==> src/rtl/adc_apb_pkg.sv <==
// Shared types and constants for the ADC register-file APB initiator.
package adc_apb_pkg;

    // Initiator sequencing: wait for a command, run one bus access, then
    // hold the bus idle while the beat's response is handed off.
    typedef enum logic [1:0] {
        IDLE   = 2'd0,
        ACCESS = 2'd1,
        POST   = 2'd2
    } state_t;

    localparam int ADDR_W_DEFAULT  = 21;
    localparam int DATA_W_DEFAULT  = 16;
    localparam int LEN_W_DEFAULT   = 7;
    localparam int TIMEOUT_DEFAULT = 255;

    // Read data reported when a beat is aborted for lack of pready.
    localparam logic [15:0] ERR_DATA = 16'hffff;

    // Fixed-address sample FIFO port of the ADC register file.
    localparam logic [20:0] SAMPLE_PORT_ADDR = 21'h7fff;

endpackage : adc_apb_pkg

==> src/rtl/adc_apb_master.sv <==
// APB-style initiator for the ADC register file. Accepts one command at a
// time, expands it into (cmd_len+1) bus beats at a fixed or incrementing
// address, and returns per-beat read data (or one completion for writes)
// on a valid/ready response stream. Beats that never see pready are
// aborted after TIMEOUT cycles and the rest of the command is dropped.
module adc_apb_master
    import adc_apb_pkg::*;
#(
    parameter int ADDR_W  = ADDR_W_DEFAULT,
    parameter int DATA_W  = DATA_W_DEFAULT,
    parameter int LEN_W   = LEN_W_DEFAULT,
    parameter int TIMEOUT = TIMEOUT_DEFAULT
) (
    input  logic              clk,
    input  logic              rstn,
    input  logic              cmd_vld,
    output logic              cmd_rdy,
    input  logic              cmd_write,
    input  logic [ADDR_W-1:0] cmd_addr,
    input  logic [DATA_W-1:0] cmd_wdata,
    input  logic [LEN_W-1:0]  cmd_len,
    input  logic              cmd_incr,
    output logic              rsp_vld,
    input  logic              rsp_rdy,
    output logic [DATA_W-1:0] rsp_data,
    output logic              rsp_last,
    output logic              rsp_err,
    output logic              busy,
    output logic              psel,
    output logic [ADDR_W-1:0] paddr,
    output logic              pwrite,
    output logic [DATA_W-1:0] pwdata,
    input  logic [DATA_W-1:0] prdata,
    input  logic              pready
);

    localparam int TO_W = $clog2(TIMEOUT + 1);

    state_t              state;
    logic [ADDR_W-1:0]   base_addr;
    logic                incr_q;
    logic [LEN_W-1:0]    len_q;
    logic [LEN_W-1:0]    beat;
    logic [TO_W-1:0]     tcnt;
    logic                accept;
    logic                last_beat;
    logic [LEN_W-1:0]    next_beat;
    logic [ADDR_W-1:0]   next_addr;

    // Command port is open only when idle and out of reset, so cmd_rdy is
    // already low while rstn is asserted and high as soon as it releases.
    assign cmd_rdy   = rstn && (state == IDLE);
    assign busy      = (state != IDLE);
    assign accept    = cmd_vld && cmd_rdy;
    assign last_beat = (beat == len_q);
    assign next_beat = beat + 1'b1;
    // Incrementing bursts wrap naturally at 2^ADDR_W.
    assign next_addr = incr_q ? (base_addr + ADDR_W'(next_beat)) : base_addr;

    // Main sequencer: command capture, bus access with timeout, and the
    // response hand-off that also enforces an idle bus cycle between beats.
    always_ff @(posedge clk or negedge rstn) begin
        if (!rstn) begin
            state     <= IDLE;
            base_addr <= '0;
            incr_q    <= 1'b0;
            len_q     <= '0;
            beat      <= '0;
            tcnt      <= '0;
            psel      <= 1'b0;
            paddr     <= '0;
            pwrite    <= 1'b0;
            pwdata    <= '0;
            rsp_vld   <= 1'b0;
            rsp_data  <= '0;
            rsp_last  <= 1'b0;
            rsp_err   <= 1'b0;
        end else begin
            case (state)
                IDLE: begin
                    if (accept) begin
                        base_addr <= cmd_addr;
                        incr_q    <= cmd_incr;
                        len_q     <= cmd_len;
                        beat      <= '0;
                        tcnt      <= '0;
                        psel      <= 1'b1;
                        paddr     <= cmd_addr;
                        pwrite    <= cmd_write;
                        pwdata    <= cmd_wdata;
                        state     <= ACCESS;
                    end
                end
                ACCESS: begin
                    if (pready) begin
                        psel  <= 1'b0;
                        state <= POST;
                        if (!pwrite || last_beat) begin
                            rsp_vld  <= 1'b1;
                            rsp_data <= pwrite ? '0 : prdata;
                            rsp_last <= last_beat;
                            rsp_err  <= 1'b0;
                        end
                    end else if (tcnt == TO_W'(TIMEOUT - 1)) begin
                        psel     <= 1'b0;
                        state    <= POST;
                        rsp_vld  <= 1'b1;
                        rsp_data <= DATA_W'(ERR_DATA);
                        rsp_last <= 1'b1;
                        rsp_err  <= 1'b1;
                    end else begin
                        tcnt <= tcnt + 1'b1;
                    end
                end
                POST: begin
                    if (!rsp_vld || rsp_rdy) begin
                        rsp_vld <= 1'b0;
                        if (rsp_vld && rsp_last) begin
                            state <= IDLE;
                        end else begin
                            beat  <= next_beat;
                            tcnt  <= '0;
                            paddr <= next_addr;
                            psel  <= 1'b1;
                            state <= ACCESS;
                        end
                    end
                end
                default: begin
                    state <= IDLE;
                end
            endcase
        end
    end

endmodule : adc_apb_master

==> config.mk <==
export PLATFORM = ihp-sg13g2
export DESIGN_NAME = adc_apb_master
export DESIGN_NICKNAME = d
export VERILOG_FILES = /design/src/rtl/adc_apb_pkg.sv /design/src/rtl/adc_apb_master.sv
export SDC_FILE = /design/constraint.sdc
export NUM_CORES = 1
export LEC_CHECK = 0
export BUFFER_PORTS_ARGS = -buffer_cell sg13g2_buf_2
export CAP_MARGIN = 10
export CORE_ASPECT_RATIO = 2
export CORE_UTILIZATION = 45
export DETAILED_ROUTE_END_ITERATION = 8
export GPL_TIMING_DRIVEN = 1
export PLACE_DENSITY = 0.69
export SLEW_MARGIN = 30
export SYNTH_ARGS = -nofsm -noshare
export SYNTH_HDL_FRONTEND = slang
export SYNTH_SLANG_ARGS = --single-unit
export TNS_END_PERCENT = 1
==> constraint.sdc <==
create_clock -name clk -period 2.1 [get_ports clk]
set_clock_uncertainty 0.15 [all_clocks]
set_input_delay 0.315 -clock clk [delete_from_list [all_inputs] [get_ports clk]]
set_output_delay 0.315 -clock clk [all_outputs]
set_load 0.1 [all_outputs]
After elaboration in Yosys (flattened, before gate mapping):

Cells that the tools add are included.

* bits in registers: 104
* bits in latches: 0
* memory bits (writable): 0
* memory bits (read-only): 0
* bits of input ports: 67
* output and inout port bits: 60
* logic and storage cells: 89
* memories: 0

* add/sub/neg operators: 3
* $mul: 0
* div/mod/pow operators: 0
* order comparisons: 0
* equal/unequal tests: 12
* shift-type cells: 0
* muxes and demuxes: 40
* bitwise operators: 0
* reductions and logical operators: 20

Operator list (number)
* 21-bit two-way mux: 4
* 16-bit two-way mux: 4
* 21-bit case mux with 2 select lines: 1
* 8-bit two-way mux: 5
* 8-bit case mux with 3 select lines: 1
* 21-bit by 7-bit adder with 21-bit output: 1
* 7-bit two-way mux: 3
* 1-bit two-way mux: 14
* 7-bit case mux with 2 select lines: 1
* 2-bit != test, second input constant: 5
* 8-bit by 1-bit adder with 8-bit output, second input constant: 1
* 8-bit equality test, second input constant: 1
* 2-bit two-way mux: 4
* 4-bit AND reduction: 2
* 2-bit nonzero test: 4
* 7-bit by 1-bit adder with 7-bit output, second input constant: 1
* 7-bit equality test: 1
* 3-bit != test, second input constant: 2
* 2-bit case mux with 3 select lines: 1
* 3-bit AND reduction: 2
* 6-bit AND reduction: 1
* 5-bit AND reduction: 1
* 1-bit logical AND: 3
* 1-bit case mux with 3 select lines: 1
* other kinds (9): 11

Depth between registers and ports, before layout:

Gate-level depths: netlist of the first run.

* depth in word-level cells: 6
* gate-level depth with buffers: 12
* mapped depth without buffers: 8

Worst setup path after synthesis of the first run:

No wires, ideal clock.

* kind: register to register
* start point: register state[0]
* end point: register paddr[18]
* library setup time: 0.122 ns
* arrival: 1.512 ns
* slack: 0.316 ns
* cell stages (with the launch flop): 11
* path buffers: 2
* period minus slack after synthesis: 1.784 ns
* cells stage by stage: dfrbpq_1 > buf_2 > nor2_1 > and2_1 > nand2_1 > a21o_1 > buf_1 > nor2_1 > and2_1 > o21ai_1 > nand3_1

* word-level cells in the longest chain between the ends: 5
* elaborated cells on any way between the ends: 10
* those cells by class: eq/ne: 4; mux: 1; reduce/logical: 5

RTL lines
* start, declared: line adc_apb_master.sv:39 `state_t state;`
* start signal, assigned: line adc_apb_master.sv:64 `state <= IDLE;`
* start signal, assigned: line adc_apb_master.sv:91 `state <= ACCESS;`
* start signal, assigned: line adc_apb_master.sv:97 `state <= POST;`
* 2-bit zero test: line adc_apb_master.sv:52 `assign cmd_rdy = rstn && (state == IDLE);`
* 1-bit logical AND: line adc_apb_master.sv:52
* net cmd_rdy: line adc_apb_master.sv:17 `output logic cmd_rdy,`
* 1-bit logical AND: line adc_apb_master.sv:54 `assign accept = cmd_vld && cmd_rdy;`
* 2-bit != test (no line)
* 4-bit AND reduction (no line)
* end signal, assigned: line adc_apb_master.sv:88 `paddr <= cmd_addr;`
* end signal, assigned: line adc_apb_master.sv:123 `paddr <= next_addr;`
* end, declared: line adc_apb_master.sv:30 `output logic [ADDR_W-1:0] paddr,`

The timed path passes the listed nets, and every way through them passes these cells.
A chain may end at the register's enable or synchronous reset.

Final worst setup path of the first run:

* start point: register beat[2]
* end point: register paddr[7]

* word-level cells in the longest chain between the ends: 6

RTL lines
* start, declared: line adc_apb_master.sv:43 `logic [LEN_W-1:0] beat;`
* start signal, assigned: line adc_apb_master.sv:121 `beat <= next_beat;`
* 7-bit by 1-bit adder with 7-bit output: line adc_apb_master.sv:56 `assign next_beat = beat + 1'b1;`
* 21-bit by 7-bit adder with 21-bit output: line adc_apb_master.sv:58 `assign next_addr = incr_q ? (base_addr + ADDR_W'(next_beat)) : base_addr;`
* 21-bit two-way mux: line adc_apb_master.sv:58
* 21-bit two-way mux: line adc_apb_master.sv:118 `if (rsp_vld && rsp_last) begin`
* 21-bit two-way mux: line adc_apb_master.sv:116 `if (!rsp_vld || rsp_rdy) begin`
* 21-bit case mux with 2 select lines: line adc_apb_master.sv:79 `case (state)`

Every way passes these cells. The select of a mux whose other input is x is not followed.

==> run_results.csv, run 1 <==
group,metric,value,unit
outcome,status,"finished, violations left",
outcome,violations,"max-fanout violations",
clock_tree,cts_tree,"done",
sta,fmax,0.522,GHz
clock_tree,h-tree-depth,4,
worst_setup_path,cp.arrival,1.93,ns
yosys,synth_mux_area_frac,0.0840,
yosys,syn_area,9720,µm²
yosys,ys_seq_area_frac,0.524,
power_and_ir_drop,vdd_drop_max,0.0109,V
sta,relSlewSlack,0.855,
sta,post-route-period-util,0.913,
power_and_ir_drop,p_leak,663,nW
sta,drv_fanout,1,
floorplan,num_tap_cells,0,
clock_tree,cts.repair.resized,0,
run,drv_cap,0,
sta,worst_pin_slew,0.363,ns
sta,rsz0062_at_grt,"no",
worst_setup_path,r2r_cells,11,
global_routing,grt_start_max_net_pins,17,
yosys,ys_ff_latch,104,
sta,setup_tns,0,ns
yosys,synthCells,532,
global_routing,overflow,0,
layout,finish.utilization,0.550,
floorplan,initial_core_util,0.461,
sta,setup_viol,0,
worst_setup_path,reg2reg_from,"beat[2]",
yosys,syn_nets,599,
clock_tree,clock-sinks,104,
clock_tree,cts_buffer_depth,2,
yosys,yosys.area_share.xor_xnor,0.0418,
placement,finalWeightedCongestion,0.573,
worst_setup_path,r2r_slack,0.18,ns
route,drt-initial-drc-count,274,
layout,n_antenna_cell,0,
worst_setup_path,critPathMaxFanout,8,
layout,drive_above_1_share,0.213,
placement,dp_hpwl,16000,µm
worst_setup_path,crit_type,"flip-flop to flip-flop",
floorplan,rows,54,
route,vias_per_cell,6.38,
yosys,synth_top_cell_by_area,"dfrbpq_1",
placement,port_buffers,126,
worst_setup_path,cp-start-kind,"flip-flop",
global_routing,antenna_found_initial,0,
hold_path,worstHoldPathType,"input port to flip-flop",
worst_setup_path,worstSetupEndpointType,"flip-flop",
yosys,netlist.area_leader.share,0.524,
worst_setup_path,r2r-end,"paddr[7]",
hold_path,whs_endpoint,"pwrite",
route,final_antenna_net_count,0,
global_routing,grt_pass1_vias,4586,
layout,n_fill_cell,1163,
floorplan,dieHeight,243,µm
yosys,synth_comb_area_leader,"simple AND/OR/NAND/NOR gates",
clock_tree,clk_latency,0.30,ns
hold_path,min_from,"cmd_write",
hold_path,holdPathStages,3,
global_routing,grt_pass1_wl,31600,µm
sta,hold_violations,0,
layout,area_delta_synth_final,19.2,%
yosys,synthTopCellsByArea,"dfrbpq_1, mux2_1, o21ai_1",
yosys,yosys.area_share.simple,0.146,
route,firstDrtPassIters,4,
yosys,yosysWarnings,1,
route,drc_errors,0,
power_and_ir_drop,p_per_area,841,nW/µm²
yosys,avgSynthCellArea,18.3,µm²
sta,post-route-min-period,1.92,ns
route,routed_wl,20000,µm
clock_tree,cts_root_buf,"buf_8",
sta,maxSlewViolCount,0,
floorplan,ioPinCount,127,
layout,fin_nets,765,
yosys,synth_cell_types,34,
global_routing,grt_use_total,0.0840,
floorplan,die_w,139,µm
route,wire_per_inst,28.5,µm
clock_tree,cts_buffers,17,
yosys,synth_compound_area_frac,0.139,
floorplan,core_area,21100,µm²
route,vias,4488,
worst_setup_path,worstPathRequired,2.11,ns
floorplan,die_area,33700,µm²
clock_tree,path_clk_slew,0.03,ns
## timing repair
item	in CTS	in global routing
hold buffers	0	1
setup buffers	0	2
hold endpoints to repair	0	1
setup endpoints to repair	0	11
## report_power, final
group	total, mW	switching [mW]	internal (mW)
logic	3.77	2.76	1.00
registers	4.25	0.422	3.82
clock network	1.73	0.582	1.15
total	9.75	3.77	5.98
## synthesized netlist by cell type
cell	instances
buf_1	22
nand3_1	17
nor2b_1	6
mux2_1	45
a22oi_1	16
a221oi_1	6
nor4_1	1
a21oi_1	52
nand2_2	1
or2_2	1
o21ai_1	60
and3_1	2
buf_4	7
and2_2	1
a21oi_2	1
nand3b_1	4
nand4_1	13
nor3_1	6
buf_2	5
or4_1	3
nand2b_1	5
buf_8	9
xnor2_1	8
inv_1	12
buf_16	1
and2_1	19
or2_1	3
xor2_1	20
a21o_1	5
nor4_2	1
nor2_1	37
nand2_1	35
dfrbpq_1	104
and4_1	4
## worst max path at each step
stage | startpoint | to | slack, ns
3_3_place_gp | beat[2] | paddr[18] | 0.18
3_5_place_dp | beat[2] | paddr[18] | 0.10
4_1_cts | beat[2] | paddr[18] | 0.11
5_1_grt | beat[2] | paddr[13] | 0.05
6_report | beat[2] | paddr[7] | 0.18
2_1_floorplan | state[0] | paddr[18] | 0.32
## sequential cells by signal, summed over array words and instances, names as in the netlist, 2 cells and up
name and count:
base_addr 21, tcnt 8, len_q 7, beat 7
pwdata 16, state 2, paddr 21, rsp_data 16
## cell usage in the layout, fill, tap and decap left out, types with 2 or more instances in the layout
cell type	instances
buf_2	127
dfrbpq_1	104
buf_1	62
o21ai_1	60
a21oi_1	52
mux2_1	45
nor2_1	37
nand2_1	35
inv_1	20
xor2_1	20
and2_1	19
nand3_1	17
a22oi_1	16
buf_16	16
nand4_1	13
xnor2_1	8
nor2b_1	6
nor3_1	6
a221oi_1	6
nand2b_1	5
a21o_1	5
and4_1	4
nand3b_1	4
or2_1	3
or4_1	3
and3_1	2
buf_8	2
## through the flow
stage / total power [mW] / hold WS [ns] / setup WS [ns] / instance area, µm² / std cells
2_1_floorplan: 7.23 / 0.128 / 0.316 / 9720 / 532
3_3_place_gp: 7.96 / 0.125 / 0.177 / 10800 / 676
3_5_place_dp: 8.03 / 0.132 / 0.105 / 10800 / 676
4_1_cts: 9.80 / 0.00507 / 0.110 / 11600 / 701
5_1_grt: 10.1 / 0.0173 / 0.0519 / 11600 / 704
6_report: 9.75 / 0.0293 / 0.184 / 11600 / 704
## critical path, stage by stage, from the launching register on
cell and delay (ns):
dfrbpq_1 0.25, buf_1 0.17, or2_1 0.12, nand3b_1 0.09, o21ai_1 0.12, a22oi_1 0.13
o21ai_1 0.11, buf_2 0.12, buf_1 0.16, nand2_1 0.13, xor2_1 0.13, o21ai_1 0.11
## final cells by class
class / instances / area, µm² / share of cell area
Clock buffer: 17 / 749 / 0.0647
Sequential cell: 104 / 5090 / 0.440
Multi-Input combinational cell: 372 / 3990 / 0.345
Clock inverter: 8 / 43.5 / 0.00376
Inverter: 12 / 65.3 / 0.00564
Timing Repair Buffer: 191 / 1640 / 0.142
## metal layers
layer / vias to the layer above / wire length [µm] / GRT usage
Metal1: 2292 / - / -
Metal2: 2047 / 10700 / 0.224
Metal3: 147 / 8530 / 0.123
Metal4: 2 / 796 / 0.00180
Metal5: - / 4 / 0
## cell families after synthesis
family	after synthesis
AOI/OAI and AO/OA	140
xor gates and xnor gates	28
buffers and inverters	56
DFF	104
muxes	45
and+or+nand+nor	159
Power figures use the tool's default switching activity.
==> run 2: changes to the inputs <==
- BUFFER_PORTS_ARGS: -buffer_cell sg13g2_buf_2 -> -buffer_cell sg13g2_buf_4
- MAX_ROUTING_LAYER: not set -> Metal4
- PLACE_DENSITY: 0.69 -> 0.72
- clock period: 2.1 -> 1.7 ns (I/O delays scaled with it)
==> run 2 against run 1 <==
Net effect:
- via count is 7.9% higher
- largest cell class unchanged
- flip-flop and latch count stayed put
- worst hold slack worse by 0.012 ns
- highest routed layer is now Metal4
- the flow finishes with violations (max-fanout violations, negative setup slack)
- maximum frequency is 8.9% higher
- core utilization is 8.2 points higher
==> run_results.csv, run 2 (synthesis results as in run 1) <==
group,metric,value,unit
route,firstDrtPassIters,5,
clock_tree,clock-sinks,104,
layout,final_cell_area,13300,µm²
layout,regArea,5110,µm²
clock_tree,cts_tree,"done",
sta,relSlewSlack,0.882,
sta,holdWs,0.0169,ns
global_routing,grt_pass1_vias,4802,
power_and_ir_drop,p_per_area,950,nW/µm²
sta,fin_ws,-0.0593,ns
worst_setup_path,cp-start-kind,"flip-flop",
worst_setup_path,crit_end,"paddr[16]",
layout,final_cell_mix,"buf_4, dfrbpq_1, buf_1",
global_routing,grt_pass1_wl,33200,µm
floorplan,die_w,139,µm
layout,fin_cells,780,
floorplan,num_tap_cells,0,
layout,n_antenna_cell,0,
run,drv_cap,0,
sta,post-route-period-util,1.03,
worst_setup_path,reg2reg_from,"beat[0]",
floorplan,initial_core_util,0.461,
sta,drv_fanout,1,
floorplan,rows,54,
route,routed_wl,21800,µm
placement,placedCellCount,693,
worst_setup_path,critPathMaxFanout,5,
worst_setup_path,startpoint,"beat[0]",
floorplan,dieHeight,243,µm
layout,drive_above_1_share,0.233,
route,vias,4843,
outcome,status,"finished, violations left",
clock_tree,cts_buffers,17,
worst_setup_path,crit_type,"flip-flop to flip-flop",
sta,fmax,0.568,GHz
global_routing,antenna_found_initial,0,
placement,port_buffers,126,
worst_setup_path,r2r-end,"paddr[16]",
placement,placed_area,11600,µm²
route,vias_per_cell,6.21,
power_and_ir_drop,p_leak,607,nW
clock_tree,cts_root_buf,"buf_8",
route,wl_metal3,9130,µm
worst_setup_path,worstPathRequired,1.71,ns
route,drc_errors,0,
placement,dp_hpwl,17000,µm
layout,multi_input_area,4020,µm²
route,drt-initial-drc-count,329,
hold_path,worstHoldPathType,"input port to flip-flop",
sta,maxSlewViolCount,0,
sta,setup_viol,8,
worst_setup_path,cp.arrival,1.77,ns
layout,fin_nets,841,
sta,rsz0062_at_grt,"yes",
route,metal4WireLength,791,µm
floorplan,core_area,21100,µm²
power_and_ir_drop,vdd_drop_max,0.0162,V
layout,top_regs,"base_addr (21), paddr (21)",
route,wire_per_inst,27.9,µm
layout,n_fill_cell,1013,
worst_setup_path,worstSetupEndpointType,"flip-flop",
layout,layout_commonest_cell,"buf_4",
global_routing,use_metal3,0.126,
global_routing,grt.busiest_layer,"Metal2",
worst_setup_path,r2r_slack,-0.06,ns
clock_tree,cts_buffer_depth,2,
floorplan,die_area,33700,µm²
floorplan,ioPinCount,127,
global_routing,grt_start_max_net_pins,17,
worst_setup_path,r2r_cells,9,
sta,hold_violations,0,
global_routing,globalRoutemetal2Util,0.237,
global_routing,grtUsagemetal4,0.00167,
route,final_antenna_net_count,0,
route,drt-metal2-wl,11800,µm
sta,worst_pin_slew,0.297,ns
clock_tree,clk_latency,0.30,ns
sta,post-route-min-period,1.76,ns
outcome,violations,"max-fanout violations, negative setup slack",
layout,area_delta_synth_final,37.0,%
global_routing,grt_use_total,0.122,
global_routing,overflow,0,
clock_tree,h-tree-depth,4,
clock_tree,path_clk_slew,0.03,ns
placement,finalWeightedCongestion,0.693,
[run 2: critical path: stages, from the launching register on]
cell      delay (ns)
dfrbpq_2        0.21
and4_1          0.20
buf_2           0.10
a221oi_1        0.09
o21ai_1         0.11
and4_1          0.22
and2_1          0.14
nand3_1         0.16
xor2_1          0.14
o21ai_1         0.11
[run 2: stage by stage]
step	power (mW)	TNS [ns]	worst slack (ns)	util
2_1_floorplan	8.93	-0.0405	-0.0319	-
3_3_place_gp	10.3	-0.288	-0.0552	0.551
3_5_place_dp	10.4	-0.893	-0.0960	0.551
4_1_cts	12.6	0	0.0134	0.619
5_1_grt	13.1	-1.73	-0.152	0.632
6_report	12.6	-0.143	-0.0593	0.632
[run 2: area by class of cell]
type / instances / share of cell area
inverters: 12 / 0.00491
clock buffers: 17 / 0.0563
repair buffers: 267 / 0.250
multi-input cells: 372 / 0.302
flip-flops and latches: 104 / 0.384
clock inverters: 8 / 0.00327
[run 2: routing by layer]
layer   vias to the layer above  part of all wire
Metal5                        -                 0
Metal4                        0             0.036
Metal3                      154              0.42
Metal2                     2243              0.54
Metal1                     2446                 -
[run 2: worst min-delay path by stage]
stage | start | endpoint | slack [ns] | depth (start not counted)
after floorplan | tcnt[7] | tcnt[7] | 0.13 | 2
after global placement | paddr[0] | paddr[0] | 0.13 | 2
after detailed placement | paddr[0] | paddr[0] | 0.14 | 2
after CTS | cmd_addr[9] | base_addr[9] | 0.001 | 2
after global routing | prdata[0] | rsp_data[0] | 0.002 | 3
final | cmd_addr[3] | base_addr[3] | 0.02 | 2
[run 2: timing repair]
item                                    in CTS  in global routing
endpoints found under the hold margin       39                  6
hold buffers                                38                  6
pin swaps                                    3                 17
endpoints found under the setup margin      14                 23
setup buffers                                2                 16
gates resized for setup                      5                 12
[run 2: where the power goes]
group          internal (mW)  total [mW]  switching [mW]
combinational           1.71        5.22            3.51
clock                   1.42        2.14           0.722
sequential              4.73        5.28           0.540
total                   7.87        12.6            4.77
==> run 3: changes to the inputs <==
- PLACE_DENSITY: 0.72 -> 0.75
==> run 3 against run 2 <==
Net effect:
- the run still ends with max-fanout violations, negative setup slack unresolved
- die area did not move
- via count barely moved
- worst hold slack improved by 0.0015 ns
- non-clock buffer count fell by 7
- global-route usage rose by 0.55 points
- first-iteration DRC count fell by 9.1%
- critical path depth rose by 3
- combinational power rose by 2%
- setup slack barely moved
- design area rose by 0.87%
- maximum frequency barely moved
==> run_results.csv, run 3 (synthesis results as in run 1) <==
group,metric,value,unit
run,drv_cap,0,
global_routing,grt_use_total,0.127,
route,vias,4847,
power_and_ir_drop,p_leak,602,nW
floorplan,rows,54,
clock_tree,cts_tree,"done",
placement,port_buffers,126,
global_routing,antenna_found_initial,0,
worst_setup_path,crit_type,"flip-flop to flip-flop",
clock_tree,clk_latency,0.30,ns
placement,finalWeightedCongestion,0.708,
outcome,violations,"max-fanout violations, negative setup slack",
worst_setup_path,path_cells,"or2_1 > a221oi_1 > nor4_2 > a221oi_1 > buf_1 > buf_1 > buf_1 > buf_1 > nor2_1 > xnor2_1 > nand4_1 > nand3b_1",
clock_tree,path_clk_slew,0.03,ns
sta,post-route-period-util,1.03,
global_routing,grt_start_max_net_pins,17,
worst_setup_path,cp.arrival,1.79,ns
global_routing,grt_pass1_wl,34600,µm
floorplan,ioPinCount,127,
power_and_ir_drop,vdd_drop_max,0.0132,V
floorplan,die_area,33700,µm²
layout,top_regs,"base_addr (21), paddr (21)",
clock_tree,clock-sinks,104,
layout,n_antenna_cell,0,
worst_setup_path,cpLargestDelayFamily,"simple AND/OR/NAND/NOR gates",
clock_tree,cts_buffer_depth,2,
route,firstDrtPassIters,4,
route,drt-initial-drc-count,299,
route,drc_errors,0,
sta,post-route-min-period,1.76,ns
sta,relSlewSlack,0.858,
route,wire_per_inst,28.6,µm
clock_tree,cts_root_buf,"buf_8",
layout,finish.utilization,0.637,
sta,fin_ws,-0.0592,ns
sta,drv_fanout,1,
sta,setup_viol,4,
worst_setup_path,reg2reg_from,"beat[0]",
worst_setup_path,crit_path_frequent_cell,"buf_1",
hold_path,min_from,"cmd_len[3]",
clock_tree,h-tree-depth,4,
sta,hold_violations,0,
placement,placed_area,11700,µm²
hold_path,whs_endpoint,"len_q[3]",
sta,maxSlewViolCount,0,
floorplan,num_tap_cells,0,
worst_setup_path,worstPathRequired,1.73,ns
route,routed_wl,22100,µm
placement,dp_hpwl,17000,µm
layout,drive_above_1_share,0.233,
worst_setup_path,cp-start-kind,"flip-flop",
worst_setup_path,crit_buf_inv,4,
hold_path,holdPathStages,2,
worst_setup_path,worstSetupEndpointType,"flip-flop",
power_and_ir_drop,p_total,12.7,mW
worst_setup_path,slowest_delay,0.20,ns
global_routing,overflow,0,
hold_path,worstHoldPathType,"input port to flip-flop",
route,final_antenna_net_count,0,
worst_setup_path,crit_path_top_delay_cell,"dfrbpq_2",
power_and_ir_drop,p_per_area,948,nW/µm²
layout,final_cell_area,13400,µm²
outcome,status,"finished, violations left",
layout,n_fill_cell,1004,
sta,worst_pin_slew,0.357,ns
floorplan,die_w,139,µm
worst_setup_path,r2r_cells,12,
sta,rsz0062_at_grt,"yes",
floorplan,core_area,21100,µm²
global_routing,grt_pass1_vias,4967,
floorplan,initial_core_util,0.461,
worst_setup_path,critPathMaxFanout,5,
clock_tree,cts_buffers,17,
floorplan,dieHeight,243,µm
layout,fin_nets,834,
layout,layout_commonest_cell,"buf_4",
layout,area_delta_synth_final,38.2,%
layout,final_cell_mix,"buf_4, dfrbpq_1, buf_1",
route,vias_per_cell,6.27,
worst_setup_path,r2r-end,"paddr[5]",
sta,setup_tns,-0.102,ns
worst_setup_path,r2r_slack,-0.06,ns
sta,fmax,0.568,GHz
## run 3: cell count changes in the layout (fill, tap and decap cells not counted), moves of 2 or more
cell / previous run / this run
buf_2: 18 / 3
buf_8: 3 / 12
buf_1: 75 / 70
buf_4: 128 / 130
dlygate4sd3_1: 44 / 46
## run 3: how the worst max path moves through the flow
stage / cells past startpoint / slack, ns / from / endpoint
after detailed placement: 10 / -0.11 / beat[0] / paddr[13]
after CTS: 10 / 0.001 / beat[4] / paddr[16]
after global routing: 12 / -0.15 / beat[0] / paddr[5]
after floorplan: 12 / -0.03 / beat[4] / paddr[15]
final: 12 / -0.06 / beat[0] / paddr[5]
after global placement: 10 / -0.03 / beat[0] / paddr[13]
## run 3: stage by stage
step	hold slack [ns]	setup WS, ns	cells
final	0.0184	-0.0592	773
after global routing	0.00493	-0.154	773
after CTS	0.00208	0.00108	763
after detailed placement	0.138	-0.115	689
after global placement	0.131	-0.0268	689
after floorplan	0.128	-0.0319	532
## run 3: metal layers
metal	GRT usage	routed length [µm]	vias to the layer above
Metal5	-	0	-
Metal4	0.00194	980	0
Metal3	0.129	9270	181
Metal2	0.250	11800	2233
Metal1	-	-	2433
## run 3: layout make-up
type,count,area (µm²),area share
Clock buffer,17,749,0.0558
Timing Repair Buffer,260,3430,0.256
Inverter,12,65.3,0.00486
Clock inverter,8,43.5,0.00324
Sequential cell,104,5110,0.380
Multi-Input combinational cell,372,4030,0.300
## run 3: power by group
| part | switching [mW] | internal [mW] |
|---|---|---|
| Combinational | 3.56 | 1.78 |
| Sequential | 0.528 | 4.73 |
| Clock | 0.713 | 1.42 |
| Total | 4.80 | 7.93 |
## run 3: repair_timing
action                                  CTS  global route
resized for setup                         8            13
endpoints found under the setup margin   14            32
pin swaps                                 7            15
setup buffers                             7             6
endpoints found under the hold margin    43             4
hold buffers                             42             4
